File: config.mk
export PLATFORM = ihp-sg13g2
export DESIGN_NAME = easyaxi_rd_arb_flat
export DESIGN_NICKNAME = d
export VERILOG_FILES = /design/src/rtl/easyaxi_pkg.sv /design/src/rtl/easyaxi_rd_arb_if.sv /design/src/rtl/easyaxi_rr_arb2.sv /design/src/rtl/easyaxi_rd_arb.sv /design/src/flat_wrapper.sv
export SDC_FILE = /design/constraint.sdc
export NUM_CORES = 1
export LEC_CHECK = 0
export BUFFER_PORTS_ARGS = -buffer_cell sg13g2_buf_4
export CELL_PAD_IN_SITES_DETAIL_PLACEMENT = 0
export CELL_PAD_IN_SITES_GLOBAL_PLACEMENT = 1
export CORE_ASPECT_RATIO = 1.25
export CORE_MARGIN = 35
export CORE_UTILIZATION = 19
export CTS_CLUSTER_SIZE = 5
export DETAILED_ROUTE_END_ITERATION = 6
export HOLD_SLACK_MARGIN = 0.15
export PLACE_DENSITY = 0.85
export SLEW_MARGIN = 20
export SYNTH_ARGS = -nofsm -noshare
export SYNTH_HDL_FRONTEND = slang
export SYNTH_SLANG_ARGS = --single-unit
File: constraint.sdc
create_clock -name clk -period 2.55 [get_ports clk]
set_input_delay 0.1275 -clock clk [delete_from_list [all_inputs] [get_ports clk]]
set_output_delay 0.1275 -clock clk [all_outputs]
set_load 0.005 [all_outputs]
File: src/rtl/easyaxi_pkg.sv
`default_nettype none
// ============================================================================
//  Module   : easyaxi_pkg
//  Brief    : Shared types and constants for the EasyAXI read arbiter slice.
//  Revision : 1.0 - initial release
// ============================================================================
package easyaxi_pkg;

    typedef enum logic [0:0] {
        ARB_IDLE = 1'b0,
        ARB_LOCK = 1'b1
    } arb_state_e;

    localparam int c_default_addr_width = 32;
    localparam int c_default_data_width = 32;
    localparam int c_default_id_width   = 4;
    localparam int c_default_ost_max    = 8;

    localparam logic [1:0] c_burst_fixed = 2'b00;
    localparam logic [1:0] c_burst_incr  = 2'b01;
    localparam logic [1:0] c_burst_wrap  = 2'b10;

    localparam logic [1:0] c_resp_okay   = 2'b00;
    localparam logic [1:0] c_resp_exokay = 2'b01;
    localparam logic [1:0] c_resp_slverr = 2'b10;
    localparam logic [1:0] c_resp_decerr = 2'b11;

endpackage
`default_nettype wire

File: src/rtl/easyaxi_rd_arb_if.sv
`default_nettype none
// ============================================================================
//  Module   : easyaxi_rd_arb_if
//  Brief    : EasyAXI read port (AR + R channels) with master/slave views.
//  Revision : 1.0 - initial release
// ============================================================================
interface easyaxi_rd_arb_if #(
    parameter int ADDR_WIDTH = 32,
    parameter int DATA_WIDTH = 32,
    parameter int ID_WIDTH   = 4
);
    logic                  arvalid;
    logic                  arready;
    logic [ID_WIDTH-1:0]   arid;
    logic [ADDR_WIDTH-1:0] araddr;
    logic [7:0]            arlen;
    logic [2:0]            arsize;
    logic [1:0]            arburst;

    logic                  rvalid;
    logic                  rready;
    logic [ID_WIDTH-1:0]   rid;
    logic [DATA_WIDTH-1:0] rdata;
    logic [1:0]            rresp;
    logic                  rlast;

    modport master (
        output arvalid, arid, araddr, arlen, arsize, arburst, rready,
        input  arready, rvalid, rid, rdata, rresp, rlast
    );

    modport slave (
        input  arvalid, arid, araddr, arlen, arsize, arburst, rready,
        output arready, rvalid, rid, rdata, rresp, rlast
    );

endinterface
`default_nettype wire

File: src/rtl/easyaxi_rr_arb2.sv
`default_nettype none
// ============================================================================
//  Module   : easyaxi_rr_arb2
//  Brief    : Combinational two-request round-robin picker.
//  Revision : 1.0 - initial release
// ============================================================================
module easyaxi_rr_arb2 (
    input  logic [1:0] req,
    input  logic       rr_ptr,
    output logic       gnt_valid,
    output logic       gnt_idx
);

    assign gnt_valid = |req;
    // Priority pointer only matters on contention; otherwise take the lone requester.
    assign gnt_idx   = (req == 2'b11) ? rr_ptr : req[1];

endmodule
`default_nettype wire

File: src/rtl/easyaxi_rd_arb.sv
`default_nettype none
// ============================================================================
//  Module   : easyaxi_rd_arb
//  Brief    : Two-master EasyAXI read arbiter: round-robin AR, ID-steered R.
//  Revision : 1.0 - initial release
// ============================================================================
module easyaxi_rd_arb
    import easyaxi_pkg::*;
#(
    parameter int ADDR_WIDTH = c_default_addr_width,
    parameter int DATA_WIDTH = c_default_data_width,
    parameter int ID_WIDTH   = c_default_id_width,
    parameter int OST_MAX    = c_default_ost_max
) (
    input  logic             clk,
    input  logic             rst_n,
    input  logic             enable,
    easyaxi_rd_arb_if.slave  m0,
    easyaxi_rd_arb_if.slave  m1,
    easyaxi_rd_arb_if.master s
);

    arb_state_e            r_state;
    arb_state_e            w_state_nxt;
    logic                  r_gnt;
    logic                  w_gnt_nxt;
    logic                  r_rr_ptr;
    logic                  w_rr_ptr_nxt;
    logic [1:0][3:0]       r_ost_cnt;

    logic [1:0]            w_arvalid;
    logic [1:0]            w_elig;
    logic [1:0]            w_inc;
    logic [1:0]            w_dec;
    logic                  w_pick_valid;
    logic                  w_pick_idx;
    logic                  w_lock;
    logic                  w_ar_hs;
    logic                  w_r_sel;
    logic                  w_r_last_hs;
    logic [ID_WIDTH-1:0]   w_arid;
    logic [ADDR_WIDTH-1:0] w_araddr;
    logic [DATA_WIDTH-1:0] w_rdata;

    assign w_arvalid = {m1.arvalid, m0.arvalid};
    assign w_elig[0] = w_arvalid[0] & (r_ost_cnt[0] < 4'(OST_MAX));
    assign w_elig[1] = w_arvalid[1] & (r_ost_cnt[1] < 4'(OST_MAX));

    easyaxi_rr_arb2 u_rr_arb2 (
        .req       (w_elig),
        .rr_ptr    (r_rr_ptr),
        .gnt_valid (w_pick_valid),
        .gnt_idx   (w_pick_idx)
    );

    always_ff @(posedge clk or negedge rst_n) begin
        if (!rst_n) begin
            r_state  <= ARB_IDLE;
            r_gnt    <= 1'b0;
            r_rr_ptr <= 1'b0;
        end else begin
            r_state  <= w_state_nxt;
            r_gnt    <= w_gnt_nxt;
            r_rr_ptr <= w_rr_ptr_nxt;
        end
    end

    // Once locked the grant is held until the handshake, regardless of enable.
    always_comb begin
        w_state_nxt  = r_state;
        w_gnt_nxt    = r_gnt;
        w_rr_ptr_nxt = r_rr_ptr;
        case (r_state)
            ARB_IDLE: begin
                if (enable && w_pick_valid) begin
                    w_state_nxt = ARB_LOCK;
                    w_gnt_nxt   = w_pick_idx;
                end
            end
            ARB_LOCK: begin
                if (w_ar_hs) begin
                    w_state_nxt  = ARB_IDLE;
                    w_rr_ptr_nxt = ~r_gnt;
                end
            end
            default: w_state_nxt = ARB_IDLE;
        endcase
    end

    // AR mux select is the registered grant only, keeping the payload stable.
    assign w_lock    = (r_state == ARB_LOCK);
    assign w_arid    = r_gnt ? m1.arid   : m0.arid;
    assign w_araddr  = r_gnt ? m1.araddr : m0.araddr;
    assign s.arvalid = w_lock & w_arvalid[r_gnt];
    assign s.arid    = {r_gnt, w_arid};
    assign s.araddr  = w_araddr;
    assign s.arlen   = r_gnt ? m1.arlen   : m0.arlen;
    assign s.arsize  = r_gnt ? m1.arsize  : m0.arsize;
    assign s.arburst = r_gnt ? m1.arburst : m0.arburst;
    assign m0.arready = w_lock & ~r_gnt & s.arready;
    assign m1.arready = w_lock &  r_gnt & s.arready;
    assign w_ar_hs    = s.arvalid & s.arready;

    // R path: the ID's top bit names the originating master.
    assign w_r_sel   = s.rid[ID_WIDTH];
    assign w_rdata   = s.rdata;
    assign m0.rvalid = s.rvalid & ~w_r_sel;
    assign m1.rvalid = s.rvalid &  w_r_sel;
    assign m0.rid    = s.rid[ID_WIDTH-1:0];
    assign m1.rid    = s.rid[ID_WIDTH-1:0];
    assign m0.rdata  = w_rdata;
    assign m1.rdata  = w_rdata;
    assign m0.rresp  = s.rresp;
    assign m1.rresp  = s.rresp;
    assign m0.rlast  = s.rlast;
    assign m1.rlast  = s.rlast;
    assign s.rready  = w_r_sel ? m1.rready : m0.rready;
    assign w_r_last_hs = s.rvalid & s.rready & s.rlast;

    assign w_inc = {w_ar_hs &  r_gnt, w_ar_hs & ~r_gnt};
    assign w_dec = {w_r_last_hs & w_r_sel, w_r_last_hs & ~w_r_sel};

    always_ff @(posedge clk or negedge rst_n) begin
        if (!rst_n) begin
            r_ost_cnt <= '0;
        end else begin
            for (int n = 0; n < 2; n++) begin
                if (w_inc[n] && !w_dec[n]) begin
                    r_ost_cnt[n] <= r_ost_cnt[n] + 4'd1;
                end else if (w_dec[n] && !w_inc[n] && (r_ost_cnt[n] != 4'd0)) begin
                    r_ost_cnt[n] <= r_ost_cnt[n] - 4'd1;
                end
            end
        end
    end

    for (genvar n = 0; n < 2; n++) begin : g_chk
        a_no_underflow: assert property (@(posedge clk) disable iff (!rst_n)
            !(w_dec[n] && !w_inc[n] && (r_ost_cnt[n] == 4'd0)));
    end

endmodule
`default_nettype wire
File: src/flat_wrapper.sv
// flat-port wrapper written by rule: the top's interface ports become plain ports
module easyaxi_rd_arb_flat import easyaxi_pkg::*;
#(
    parameter int ADDR_WIDTH = c_default_addr_width,
    parameter int DATA_WIDTH = c_default_data_width,
    parameter int ID_WIDTH   = c_default_id_width,
    parameter int OST_MAX    = c_default_ost_max
)
  (clk, rst_n, enable, m0_arvalid, m0_arid, m0_araddr, m0_arlen, m0_arsize, m0_arburst, m0_rready, m0_arready, m0_rvalid, m0_rid, m0_rdata, m0_rresp, m0_rlast, m1_arvalid, m1_arid, m1_araddr, m1_arlen, m1_arsize, m1_arburst, m1_rready, m1_arready, m1_rvalid, m1_rid, m1_rdata, m1_rresp, m1_rlast, s_arvalid, s_arid, s_araddr, s_arlen, s_arsize, s_arburst, s_rready, s_arready, s_rvalid, s_rid, s_rdata, s_rresp, s_rlast);
  easyaxi_rd_arb_if #(.ADDR_WIDTH(ADDR_WIDTH), .DATA_WIDTH(DATA_WIDTH), .ID_WIDTH(ID_WIDTH)) m0_i ();
  easyaxi_rd_arb_if #(.ADDR_WIDTH(ADDR_WIDTH), .DATA_WIDTH(DATA_WIDTH), .ID_WIDTH(ID_WIDTH)) m1_i ();
  easyaxi_rd_arb_if #(.ADDR_WIDTH(ADDR_WIDTH), .DATA_WIDTH(DATA_WIDTH), .ID_WIDTH(ID_WIDTH)) s_i ();
  input  logic clk;
  input  logic rst_n;
  input  logic enable;
  input wire logic [$bits(m0_i.arvalid)-1:0] m0_arvalid;
  input wire logic [$bits(m0_i.arid)-1:0] m0_arid;
  input wire logic [$bits(m0_i.araddr)-1:0] m0_araddr;
  input wire logic [$bits(m0_i.arlen)-1:0] m0_arlen;
  input wire logic [$bits(m0_i.arsize)-1:0] m0_arsize;
  input wire logic [$bits(m0_i.arburst)-1:0] m0_arburst;
  input wire logic [$bits(m0_i.rready)-1:0] m0_rready;
  output wire logic [$bits(m0_i.arready)-1:0] m0_arready;
  output wire logic [$bits(m0_i.rvalid)-1:0] m0_rvalid;
  output wire logic [$bits(m0_i.rid)-1:0] m0_rid;
  output wire logic [$bits(m0_i.rdata)-1:0] m0_rdata;
  output wire logic [$bits(m0_i.rresp)-1:0] m0_rresp;
  output wire logic [$bits(m0_i.rlast)-1:0] m0_rlast;
  input wire logic [$bits(m1_i.arvalid)-1:0] m1_arvalid;
  input wire logic [$bits(m1_i.arid)-1:0] m1_arid;
  input wire logic [$bits(m1_i.araddr)-1:0] m1_araddr;
  input wire logic [$bits(m1_i.arlen)-1:0] m1_arlen;
  input wire logic [$bits(m1_i.arsize)-1:0] m1_arsize;
  input wire logic [$bits(m1_i.arburst)-1:0] m1_arburst;
  input wire logic [$bits(m1_i.rready)-1:0] m1_rready;
  output wire logic [$bits(m1_i.arready)-1:0] m1_arready;
  output wire logic [$bits(m1_i.rvalid)-1:0] m1_rvalid;
  output wire logic [$bits(m1_i.rid)-1:0] m1_rid;
  output wire logic [$bits(m1_i.rdata)-1:0] m1_rdata;
  output wire logic [$bits(m1_i.rresp)-1:0] m1_rresp;
  output wire logic [$bits(m1_i.rlast)-1:0] m1_rlast;
  output wire logic [$bits(s_i.arvalid)-1:0] s_arvalid;
  output wire logic [$bits(s_i.arid)-1:0] s_arid;
  output wire logic [$bits(s_i.araddr)-1:0] s_araddr;
  output wire logic [$bits(s_i.arlen)-1:0] s_arlen;
  output wire logic [$bits(s_i.arsize)-1:0] s_arsize;
  output wire logic [$bits(s_i.arburst)-1:0] s_arburst;
  output wire logic [$bits(s_i.rready)-1:0] s_rready;
  input wire logic [$bits(s_i.arready)-1:0] s_arready;
  input wire logic [$bits(s_i.rvalid)-1:0] s_rvalid;
  input wire logic [$bits(s_i.rid)-1:0] s_rid;
  input wire logic [$bits(s_i.rdata)-1:0] s_rdata;
  input wire logic [$bits(s_i.rresp)-1:0] s_rresp;
  input wire logic [$bits(s_i.rlast)-1:0] s_rlast;
  assign m0_i.arvalid = m0_arvalid;
  assign m0_i.arid = m0_arid;
  assign m0_i.araddr = m0_araddr;
  assign m0_i.arlen = m0_arlen;
  assign m0_i.arsize = m0_arsize;
  assign m0_i.arburst = m0_arburst;
  assign m0_i.rready = m0_rready;
  assign m0_arready = m0_i.arready;
  assign m0_rvalid = m0_i.rvalid;
  assign m0_rid = m0_i.rid;
  assign m0_rdata = m0_i.rdata;
  assign m0_rresp = m0_i.rresp;
  assign m0_rlast = m0_i.rlast;
  assign m1_i.arvalid = m1_arvalid;
  assign m1_i.arid = m1_arid;
  assign m1_i.araddr = m1_araddr;
  assign m1_i.arlen = m1_arlen;
  assign m1_i.arsize = m1_arsize;
  assign m1_i.arburst = m1_arburst;
  assign m1_i.rready = m1_rready;
  assign m1_arready = m1_i.arready;
  assign m1_rvalid = m1_i.rvalid;
  assign m1_rid = m1_i.rid;
  assign m1_rdata = m1_i.rdata;
  assign m1_rresp = m1_i.rresp;
  assign m1_rlast = m1_i.rlast;
  assign s_arvalid = s_i.arvalid;
  assign s_arid = s_i.arid;
  assign s_araddr = s_i.araddr;
  assign s_arlen = s_i.arlen;
  assign s_arsize = s_i.arsize;
  assign s_arburst = s_i.arburst;
  assign s_rready = s_i.rready;
  assign s_i.arready = s_arready;
  assign s_i.rvalid = s_rvalid;
  assign s_i.rid = s_rid;
  assign s_i.rdata = s_rdata;
  assign s_i.rresp = s_rresp;
  assign s_i.rlast = s_rlast;
  easyaxi_rd_arb #(.ADDR_WIDTH(ADDR_WIDTH), .DATA_WIDTH(DATA_WIDTH), .ID_WIDTH(ID_WIDTH), .OST_MAX(OST_MAX)) u_core (.clk(clk), .rst_n(rst_n), .enable(enable), .m0(m0_i), .m1(m1_i), .s(s_i));
endmodule
# Yosys cells after proc, flatten, opt, wreduce, memory -nomap -nowiden
# Cells that the tools add are included.
# classes
n_addsub	2
n_mul	0
n_div	0
magnitude_cmp	3
n_eq_ne	1
shift	0
mux	13
bitwise	12
reduce_logical	4
# ops
cell	n
$mux W32	1
$mux W4	3
$and A1 B1 Y1	10
$add A4 B1 Y4 const B	2
$lt A4 B4 Y1 const B	2
$mux W8	1
$mux W1	5
$reduce_and A2 Y1	2
$mux W3	1
$eq A2 B2 Y1 const B	1
$lt A1 B2 Y1 const B	1
$mux W2	1
$not A1 Y1	2
$pmux W1 S2	1
$reduce_or A2 Y1	1
$logic_and A1 B1 Y1	1
# totals
regBits	11
latch_bits	0
mem_bits_rw	0
romBits	0
inputBits	146
output_inout_bits	133
elab_cells	40
mem_count	0

# Longest topological paths before layout
# Gate-level depths: netlist of run 1.
# logic_depth
depth_word	6
ltp_mapped	4
depth_no_buf	3

# Hierarchy
# From an unflattened synthesis of run 1, not the netlist that was laid out.
# unflattened
hier_cells	189
hier_area_um2	2522.0
# by_module_without_submodules
module	instances	cells_each	area_each_um2	seq_area_each_um2
easyaxi_rd_arb	1	186	2494.8	538.9
easyaxi_rr_arb2	1	3	27.2	0.0

# Least setup slack after synthesis of run 1
# OpenSTA, ideal clock, no wires.
# synth_path
kind	register to register
startpoint	reg u_core.r_gnt
endpoint	reg u_core.r_ost_cnt[7] in the netlist's numbering
setup_ns	0.122
t_arrival_ns	0.678
required_time_ns	2.428
slack_ns	1.750
path_stages_with_launch	5
path_buffers	1
period_less_slack_ns	0.800
cell_sequence	dfrbpq_1 -> buf_8 -> and4_2 -> nand4_1 -> xnor2_1
# synth_between
elab_chain_cells	5
# synth_lines
element	line_no	text
start: declaration	easyaxi_rd_arb.sv:25	logic r_gnt;
start signal: assignment	easyaxi_rd_arb.sv:63	r_gnt <= w_gnt_nxt;
$mux W1 (implied by the code) (2 in series)	easyaxi_rd_arb.sv:94	assign s.arvalid = w_lock & w_arvalid[r_gnt];
$and A1 B1 Y1	easyaxi_rd_arb.sv:94	
$and A1 B1 Y1	easyaxi_rd_arb.sv:102	assign w_ar_hs = s.arvalid & s.arready;
$and A1 B1 Y1 *	easyaxi_rd_arb.sv:120	assign w_inc = {w_ar_hs & r_gnt, w_ar_hs & ~r_gnt};
end signal: indexed assignment	easyaxi_rd_arb.sv:129	r_ost_cnt[n] <= r_ost_cnt[n] + 4'd1;
end signal: indexed assignment	easyaxi_rd_arb.sv:131	r_ost_cnt[n] <= r_ost_cnt[n] - 4'd1;
end: declaration	easyaxi_rd_arb.sv:29	logic [1:0][3:0] r_ost_cnt;
# Every way passes the cells marked *; elsewhere a longest branch is shown, timed or not. The select of a mux whose other input is x is not followed.
# A chain may end at the register's enable or synchronous reset.

# Worst setup path after layout of run 1
# layout_path
startpoint	reg u_core.r_gnt
endpoint	out s_arburst[0]
# layout_between
elab_chain_cells	1
# layout_lines
element	line_no	text
$mux W2	easyaxi_rd_arb.sv:99	assign s.arburst = r_gnt ? m1.arburst : m0.arburst;
end: declaration	flat_wrapper.sv:47	output wire logic [$bits(s_i.arburst)-1:0] s_arburst;
# No other way between the ends.

==> results.cfg, run 1 <==
[cts]
cts_tree = built
cts_num_sinks = 11
cts_root_buf = buf_4
cts_resized = 0
cts_buffers = 3
clock_path_buffers = 2
cts_htree_levels = 1
cts_hold_buf = 1
cts_setup_buffers = 0
clock_latency_ns = 0.17
clk_pin_slew_worst_paths_ns = 0.04

[die]
die-area_sq_mm = 0.0341
core_sq_mm = 0.0128
well_tap_count = 0
pin_count = 279
die-width_um = 172
num_rows = 33
die_y_um = 198
initial_utilization = 0.195

[routing]
post_drt_wl_per_cell_um = 42.5
drcViolationCount = 0
wl_um = 11600
ant_nets = 0
wl_metal4_um = 125
dr.pass1.iters = 4
drt-metal2-wl_um = 5780
viasPerCell = 5.29
via_count = 1439
metal3_length_um = 5640
drt_iter0_drc = 52

[global_routing]
overflow = 0
grt_max_degree = 9
grt.total_usage = 0.0421
grt_pass1_wl_um = 14700
grt_pass1_vias = 1484
antenna_found_initial = 0

[timing]
slew_headroom = 0.911
rsz0062_at_grt = false
fmax_ghz = 0.662
drv_fanout = 0
slew_viol_final = 0
worstMarginPinSlew_ns = 0.223
period_share = 0.592
fin_skew_ns = 0.00328
finalSetupViolCount = 0
setup_ws_ns = 1.04
hold_viol_final = 0
holdWs_ns = 0.156
setup_total_negative_slack_ns = 0
period_needed_ns = 1.51

[setup_path]
crit_type = reg2out
critPathRequiredTime_ns = 2.42
ff2ff_setup_slack_ns = 1.60
cp-end-kind = output pin
cp_data_arrival_time_ns = 1.38
start_kind = flip-flop
cp_max_fo = 8
critPathMaxStageDelay_ns = 0.26
rr_startpoint = u_core.r_gnt
crit_start = u_core.r_gnt
cp_slowest_cell = dfrbpq_1
crit_path_frequent_cell = buf_1
crit_path_cell_trace = buf_1, buf_1, buf_1, mux2_1, buf_4

[synth]
yosysWarnings = 1
synth_cells = 189
syn-cell-area_sq_mm = 0.00249
avgSynthCellArea_sq_um = 13.2
ys_ff_latch = 11
synth_seq_area_share = 0.216
synth.distinct_cells = 22

[finish]
nets = 419
seq_area_sq_um = 539
antenna_cells = 0
nFillCells = 854
synthToLayoutAreaGrowth_pct = 69.5
final_util = 0.331
multiInputGateArea_sq_mm = 0.00127
layout-drive-gt1-share = 0.585

[job]
drv_cap = 0

[status]
outcome = completed

[power]
power.density_mw_per_mm2 = 317
fin_total_pwr_uw = 1340
vdd_drop_max_mv = 1.58
p_leak_uw = 0.573

[placement]
dp_hpwl_um = 10900
dp_slack_ns = 1.19
place.gp.congestion = 0.632
io_buffers = 155

[hold_path]
hold_class = in2async
-- Yosys cell counts --
library cell / instances / share of area
a21oi_1: 4 / 0.015
a22oi_1: 1 / 0.0044
and2_1: 3 / 0.011
and4_2: 1 / 0.0066
buf_1: 81 / 0.24
buf_2: 5 / 0.018
buf_8: 1 / 0.0095
dfrbpq_1: 11 / 0.22
inv_1: 4 / 0.0087
mux2_1: 49 / 0.36
nand2_1: 6 / 0.017
nand2b_1: 1 / 0.0036
nand3_1: 1 / 0.0036
nand4_1: 1 / 0.0044
nor2_1: 2 / 0.0058
nor2b_1: 3 / 0.011
nor3_1: 2 / 0.0073
nor4_1: 1 / 0.0044
o21ai_1: 3 / 0.011
tielo: 1 / 0.0029
xnor2_1: 5 / 0.029
xor2_1: 3 / 0.017
-- critical path: cells and delay by family (launching register included) --
kind / cells / cell delay [ns]
buffers and inverters: 4 / 0.74
DFF: 1 / 0.26
muxes: 1 / 0.22
-- cells by family (layout without fill, tap and decap cells) --
logic type	Yosys count	after routing	synth area share
compound gates	8	8	0.0298
xor+xnor	8	8	0.0466
buf+inv	91	173	0.272
flops	11	11	0.216
mux	49	49	0.357
other cells	1	2	0.00291
simple gates	21	21	0.0750
-- state kept, by name, summed over array words and instances, names as in the netlist --
| name | cells |
|---|---|
| u_core.r_ost_cnt | 8 |
| u_core.r_gnt | 1 |
| u_core.r_rr_ptr | 1 |
| u_core.r_state | 1 |
-- per-layer routing --
metal   vias to the layer above  GRT usage  part of all wire
Metal1                      722          -                 -
Metal3                       36     0.0719              0.49
Metal2                      681     0.0965              0.50
Metal4                        0    0.00220             0.011
Metal5                        -          0                 0
-- layout by cell type (no fill, tap or decap) --
master / instances
a21oi_1: 4
a22oi_1: 1
and2_1: 3
and4_2: 1
buf_1: 9
buf_4: 158
dfrbpq_1: 11
dlygate4sd3_1: 1
inv_1: 5
mux2_1: 49
nand2_1: 6
nand2b_1: 1
nand3_1: 1
nand4_1: 1
nor2_1: 2
nor2b_1: 3
nor3_1: 2
nor4_1: 1
o21ai_1: 3
tielo: 2
xnor2_1: 5
xor2_1: 3
-- path summary, 6_finish.rpt --
check / end / cells past startpoint
setup / recovery: s_arburst[0] / 5
hold reg to reg: u_core.r_ost_cnt[7] / 1
max in group asynchronous: u_core.r_ost_cnt[5] / 2
min in group clk: u_core.r_rr_ptr / 3
hold / removal: u_core.r_ost_cnt[3] / 1
setup reg to reg: u_core.r_ost_cnt[3] / 3
-- area by class of cell --
cell class,instances,area share
clock buffers,3,0.0103
inverters,4,0.00516
repair buffers,165,0.552
flip-flops and latches,11,0.128
multi-input cells,86,0.300
tie cells,2,0.00344
clock inverters,1,0.00129
-- per-stage QoR --
| step | area, sq um | cells |
|---|---|---|
| floorplan | 2500 | 190 |
| global placement | 4160 | 267 |
| detailed placement | 4160 | 267 |
| CTS | 4220 | 272 |
| global route | 4220 | 272 |
| finish | 4220 | 272 |
-- power breakdown --
| part | switching [uW] | total [uW] | internal [uW] |
|---|---|---|---|
| Clock | 38.0 | 82.9 | 44.4 |
| Sequential | 40.1 | 379 | 339 |
| Combinational | 313 | 876 | 564 |
| Total | 391 | 1340 | 947 |
Note: power is estimated with default switching activity, not from simulation.
==> run 2: changes to the inputs <==
CORE_UTILIZATION = 16   (was 19)
PLACE_DENSITY = 0.76   (was 0.85)
clock period = 1.3 ns   (was 2.55 ns; I/O delays follow)
==> results.cfg, run 2 (synthesis results as in run 1) <==
[status]
outcome = completed

[routing]
wl_um = 16300
viasPerCell = 5.05
via_count = 1597
ant_nets = 0
post_drt_wl_per_cell_um = 51.5
dr.pass1.iters = 4
drt_iter0_drc = 63
drcViolationCount = 0

[timing]
slew_headroom = 0.909
drv_fanout = 0
hold_viol_final = 0
fmax_ghz = 0.835
slew_viol_final = 0
holdWs_ns = 0.165
period_share = 0.921
fin_skew_ns = 0.00401
finalSetupViolCount = 0
period_needed_ns = 1.20
setup_total_negative_slack_ns = 0
worstMarginPinSlew_ns = 0.228
rsz0062_at_grt = false

[finish]
nets = 463
antenna_cells = 0
largest_reg_flops = 8
largest-register = u_core.r_ost_cnt
synthToLayoutAreaGrowth_pct = 98.4
final_common_cell = buf_4
final_cell_mix = 158 x buf_4, 49 x mux2_1, 44 x dlygate4sd3_1
layout-drive-gt1-share = 0.522

[power]
p_leak_uw = 0.692
fin_total_pwr_uw = 2800
power.density_mw_per_mm2 = 566
vdd_drop_max_mv = 4.52

[placement]
io_buffers = 155
dp_hpwl_um = 11600
place.gp.congestion = 0.619

[die]
num_rows = 36
die-width_um = 182
die_y_um = 210
core_sq_mm = 0.0152
well_tap_count = 0
die-area_sq_mm = 0.0380
initial_utilization = 0.164
pin_count = 279

[global_routing]
overflow = 0
grt_pass1_vias = 1750
grt.total_usage = 0.0543
grt_pass1_wl_um = 20700
grt_max_degree = 9
antenna_found_initial = 0

[setup_path]
cp_top_family = buffers and inverters
cp-end-kind = output pin
crit_path_frequent_cell = buf_2
crit_path_cell_trace = buf_2, buf_2, mux2_1, buf_4
cp_slowest_cell = dfrbpq_1
critPathRequiredTime_ns = 1.24
crit_type = reg2out
path_buf_inv = 3
critPathMaxStageDelay_ns = 0.30
cp_data_arrival_time_ns = 1.13
start_kind = flip-flop
cp_max_fo = 8

[hold_path]
hold_class = in2reg

[cts]
clock_path_buffers = 2
cts_num_sinks = 11
cts_buffers = 3
clock_latency_ns = 0.17
cts_tree = built
cts_root_buf = buf_4
clk_pin_slew_worst_paths_ns = 0.04
cts_htree_levels = 1

[job]
drv_cap = 0
==> run 2: worst paths after layout <==
| kind | from | to | slack, ns | depth (start not counted) |
|---|---|---|---|---|
| max in group asynchronous | rst_n | u_core.r_ost_cnt[7] | 0.56 | 3 |
| hold reg to reg | u_core.r_ost_cnt[1] | u_core.r_ost_cnt[1] | 0.28 | 1 |
| min in group asynchronous | rst_n | u_core.r_ost_cnt[5] | 0.45 | 2 |
| setup reg to reg | u_core.r_state | u_core.r_rr_ptr | 0.18 | 4 |
| hold / removal | s_arready | u_core.r_ost_cnt[4] | 0.17 | 3 |
| setup / recovery | u_core.r_gnt | s_araddr[21] | 0.10 | 4 |
==> run 2: layout make-up <==
class                   instances  area (sq um)
fillers                      1003         10200
repair buffers                209          3050
multi-input cells              86          1270
flip-flops and latches         11           539
clock buffers                   3          43.5
inverters                       4          21.8
tie cells                       2          14.5
clock inverters                 1          5.44
==> run 2: worst register-to-register path, delay by kind of cell (launching register included) <==
| family | cells | stage delay (ns) |
|---|---|---|
| AO/OA/AOI/OAI | 2 | 0.20 |
| AND/OR/NAND/NOR | 1 | 0.20 |
| buffers and inverters | 1 | 0.38 |
| flip-flops | 1 | 0.23 |
==> run 2: report_power, final <==
part / internal [uW] / switching (uW) / total, uW
sequential: 666 / 90.5 / 756
combinational: 1210 / 667 / 1880
clock: 87.2 / 74.3 / 162
==> run 2: metal layers <==
metal   vias to the layer above  track usage  share of wire  wire (um)
Metal2                      772        0.150           0.61       9950
Metal4                        0     0.000113         0.0030         49
Metal1                      808            -              -          -
Metal3                       17       0.0746           0.39       6260
Metal5                        -            0              0          0
==> run 2: repair_timing <==
action	CTS	global route
setup endpoints to repair	0	1
hold endpoints to repair	84	0
hold buffers	44	0
setup buffers	0	0
gates resized for setup	0	1
==> run 2: per-stage QoR <==
stage	instances	cell area (sq um)	setup slack, ns	utilization
2_1_floorplan	190	2500	0.500	-
3_5_place_dp	268	4170	0.263	0.275
3_3_place_gp	268	4170	0.289	0.275
4_1_cts	316	4940	0.0715	0.326
5_1_grt	316	4940	0.0177	0.326
6_report	316	4940	0.103	0.326
==> run 3: changes to the inputs <==
REMOVE_ABC_BUFFERS = 1   (was unset)
SLEW_MARGIN = 10   (was 20)
==> results.cfg, run 3 (synthesis results as in run 1) <==
[routing]
via_count = 1863
wl_um = 20000
metal3_length_um = 9510
post_drt_wl_per_cell_um = 63.6
ant_nets = 0
drt-metal2-wl_um = 8030
drcViolationCount = 0
viasPerCell = 5.91
dr.pass1.iters = 4
drt_iter0_drc = 148
wl_metal4_um = 1340

[cts]
cts_htree_levels = 1
cts_buffers = 3
clock_path_buffers = 2
cts_root_buf = buf_4
clk_pin_slew_worst_paths_ns = 0.04
cts_hold_buf = 43
cts_num_sinks = 11
cts_setup_buffers = 0
clock_latency_ns = 0.17
cts_resized = 0
cts_tree = built

[timing]
holdWs_ns = 0.159
period_share = 0.893
fmax_ghz = 0.861
finalSetupViolCount = 0
hold_viol_final = 0
fin_skew_ns = 0.000768
slew_headroom = 0.913
slew_viol_final = 0
period_needed_ns = 1.16
setup_total_negative_slack_ns = 0
rsz0062_at_grt = false
worstMarginPinSlew_ns = 0.217
drv_fanout = 0

[global_routing]
grt_pass1_wl_um = 24600
antenna_found_initial = 1
grt.total_usage = 0.0667
grt_pass1_vias = 1880
grt_max_degree = 9
overflow = 0

[setup_path]
r2r_end = u_core.r_ost_cnt[3]
rr_startpoint = u_core.r_gnt
ff2ff_setup_slack_ns = 0.41
rr_worst_depth = 3
start_kind = flip-flop
cp_slowest_cell = dfrbpq_1
critPathMaxStageDelay_ns = 0.24
critPathRequiredTime_ns = 1.24
cp-end-kind = output pin
crit_path_cell_trace = buf_2, buf_1, mux2_1, buf_4
crit_type = reg2out
cp_max_fo = 8
cp_data_arrival_time_ns = 1.10

[hold_path]
hold_class = in2reg
hold_end = u_core.r_ost_cnt[4]
min_from = m1_arvalid
worstHoldPathCells = 3

[placement]
dp.cells = 268
place.gp.congestion = 0.660
dp_hpwl_um = 14500
io_buffers = 155

[finish]
largest_reg_flops = 8
layout-drive-gt1-share = 0.517
antenna_cells = 0
synthToLayoutAreaGrowth_pct = 98.2
nFillCells = 963
fin_cells = 315
nets = 462
final_cell_mix = 158 x buf_4, 49 x mux2_1, 43 x dlygate4sd3_1
largest-register = u_core.r_ost_cnt
final_common_cell = buf_4

[status]
outcome = completed

[die]
die-width_um = 182
die_y_um = 210
num_rows = 36
core_sq_mm = 0.0152
die-area_sq_mm = 0.0380
pin_count = 279
initial_utilization = 0.164
well_tap_count = 0

[power]
vdd_drop_max_mv = 3.09
power.density_mw_per_mm2 = 573
fin_total_pwr_uw = 2830
p_leak_uw = 0.701

[job]
drv_cap = 0
run 3: changes by cell type in the layout (fill, tap and decap cells not counted), sizes merged:
cell / delta
dlygate4sd3: -1
run 3: cell type report:
class                      instances  area (sq um)  share of cell area
timing repair buffer             208          3050               0.617
multi-input combinational         86          1270               0.257
sequential                        11           539               0.109
clock buffer                       3          43.5             0.00882
inverter                           4          21.8             0.00441
tie                                2          14.5             0.00294
clock inverter                     1          5.44             0.00110
run 3: through the flow:
step / util / worst slack [ns] / area, sq um
floorplan: - / -0.379 / 1840
global placement: 0.276 / 0.318 / 4190
detailed placement: 0.276 / 0.318 / 4190
CTS: 0.326 / 0.117 / 4940
global route: 0.326 / 0.0468 / 4940
finish: 0.326 / 0.139 / 4940
run 3: worst max-delay path by stage:
stage                       startpoint             endpoint  slack, ns  cells past startpoint
final                     u_core.r_gnt         s_araddr[15]       0.14                      4
after global routing      u_core.r_gnt         s_araddr[15]       0.05                      4
after CTS                 u_core.r_gnt         s_araddr[15]       0.12                      4
after detailed placement  u_core.r_gnt         s_araddr[15]       0.32                      4
after global placement    u_core.r_gnt         s_araddr[15]       0.32                      4
after floorplan           u_core.r_gnt  u_core.r_ost_cnt[7]      -0.38                      3
run 3: critical path: cells and delay by family (launching register included):
kind	cells	cell delay [ns]
buf+inv	3	0.48
flops	1	0.24
mux	1	0.22
run 3: where the power goes:
group	switching [uW]	total, uW	internal (uW)
Sequential	75.4	741	665
Combinational	716	1930	1210
Clock	72.7	160	87.1
run 3: per-layer routing:
layer,global-route usage,part of all wire
Metal2,0.127,0.40
Metal3,0.113,0.47
Metal4,0.0130,0.067
Metal5,0.0149,0.058
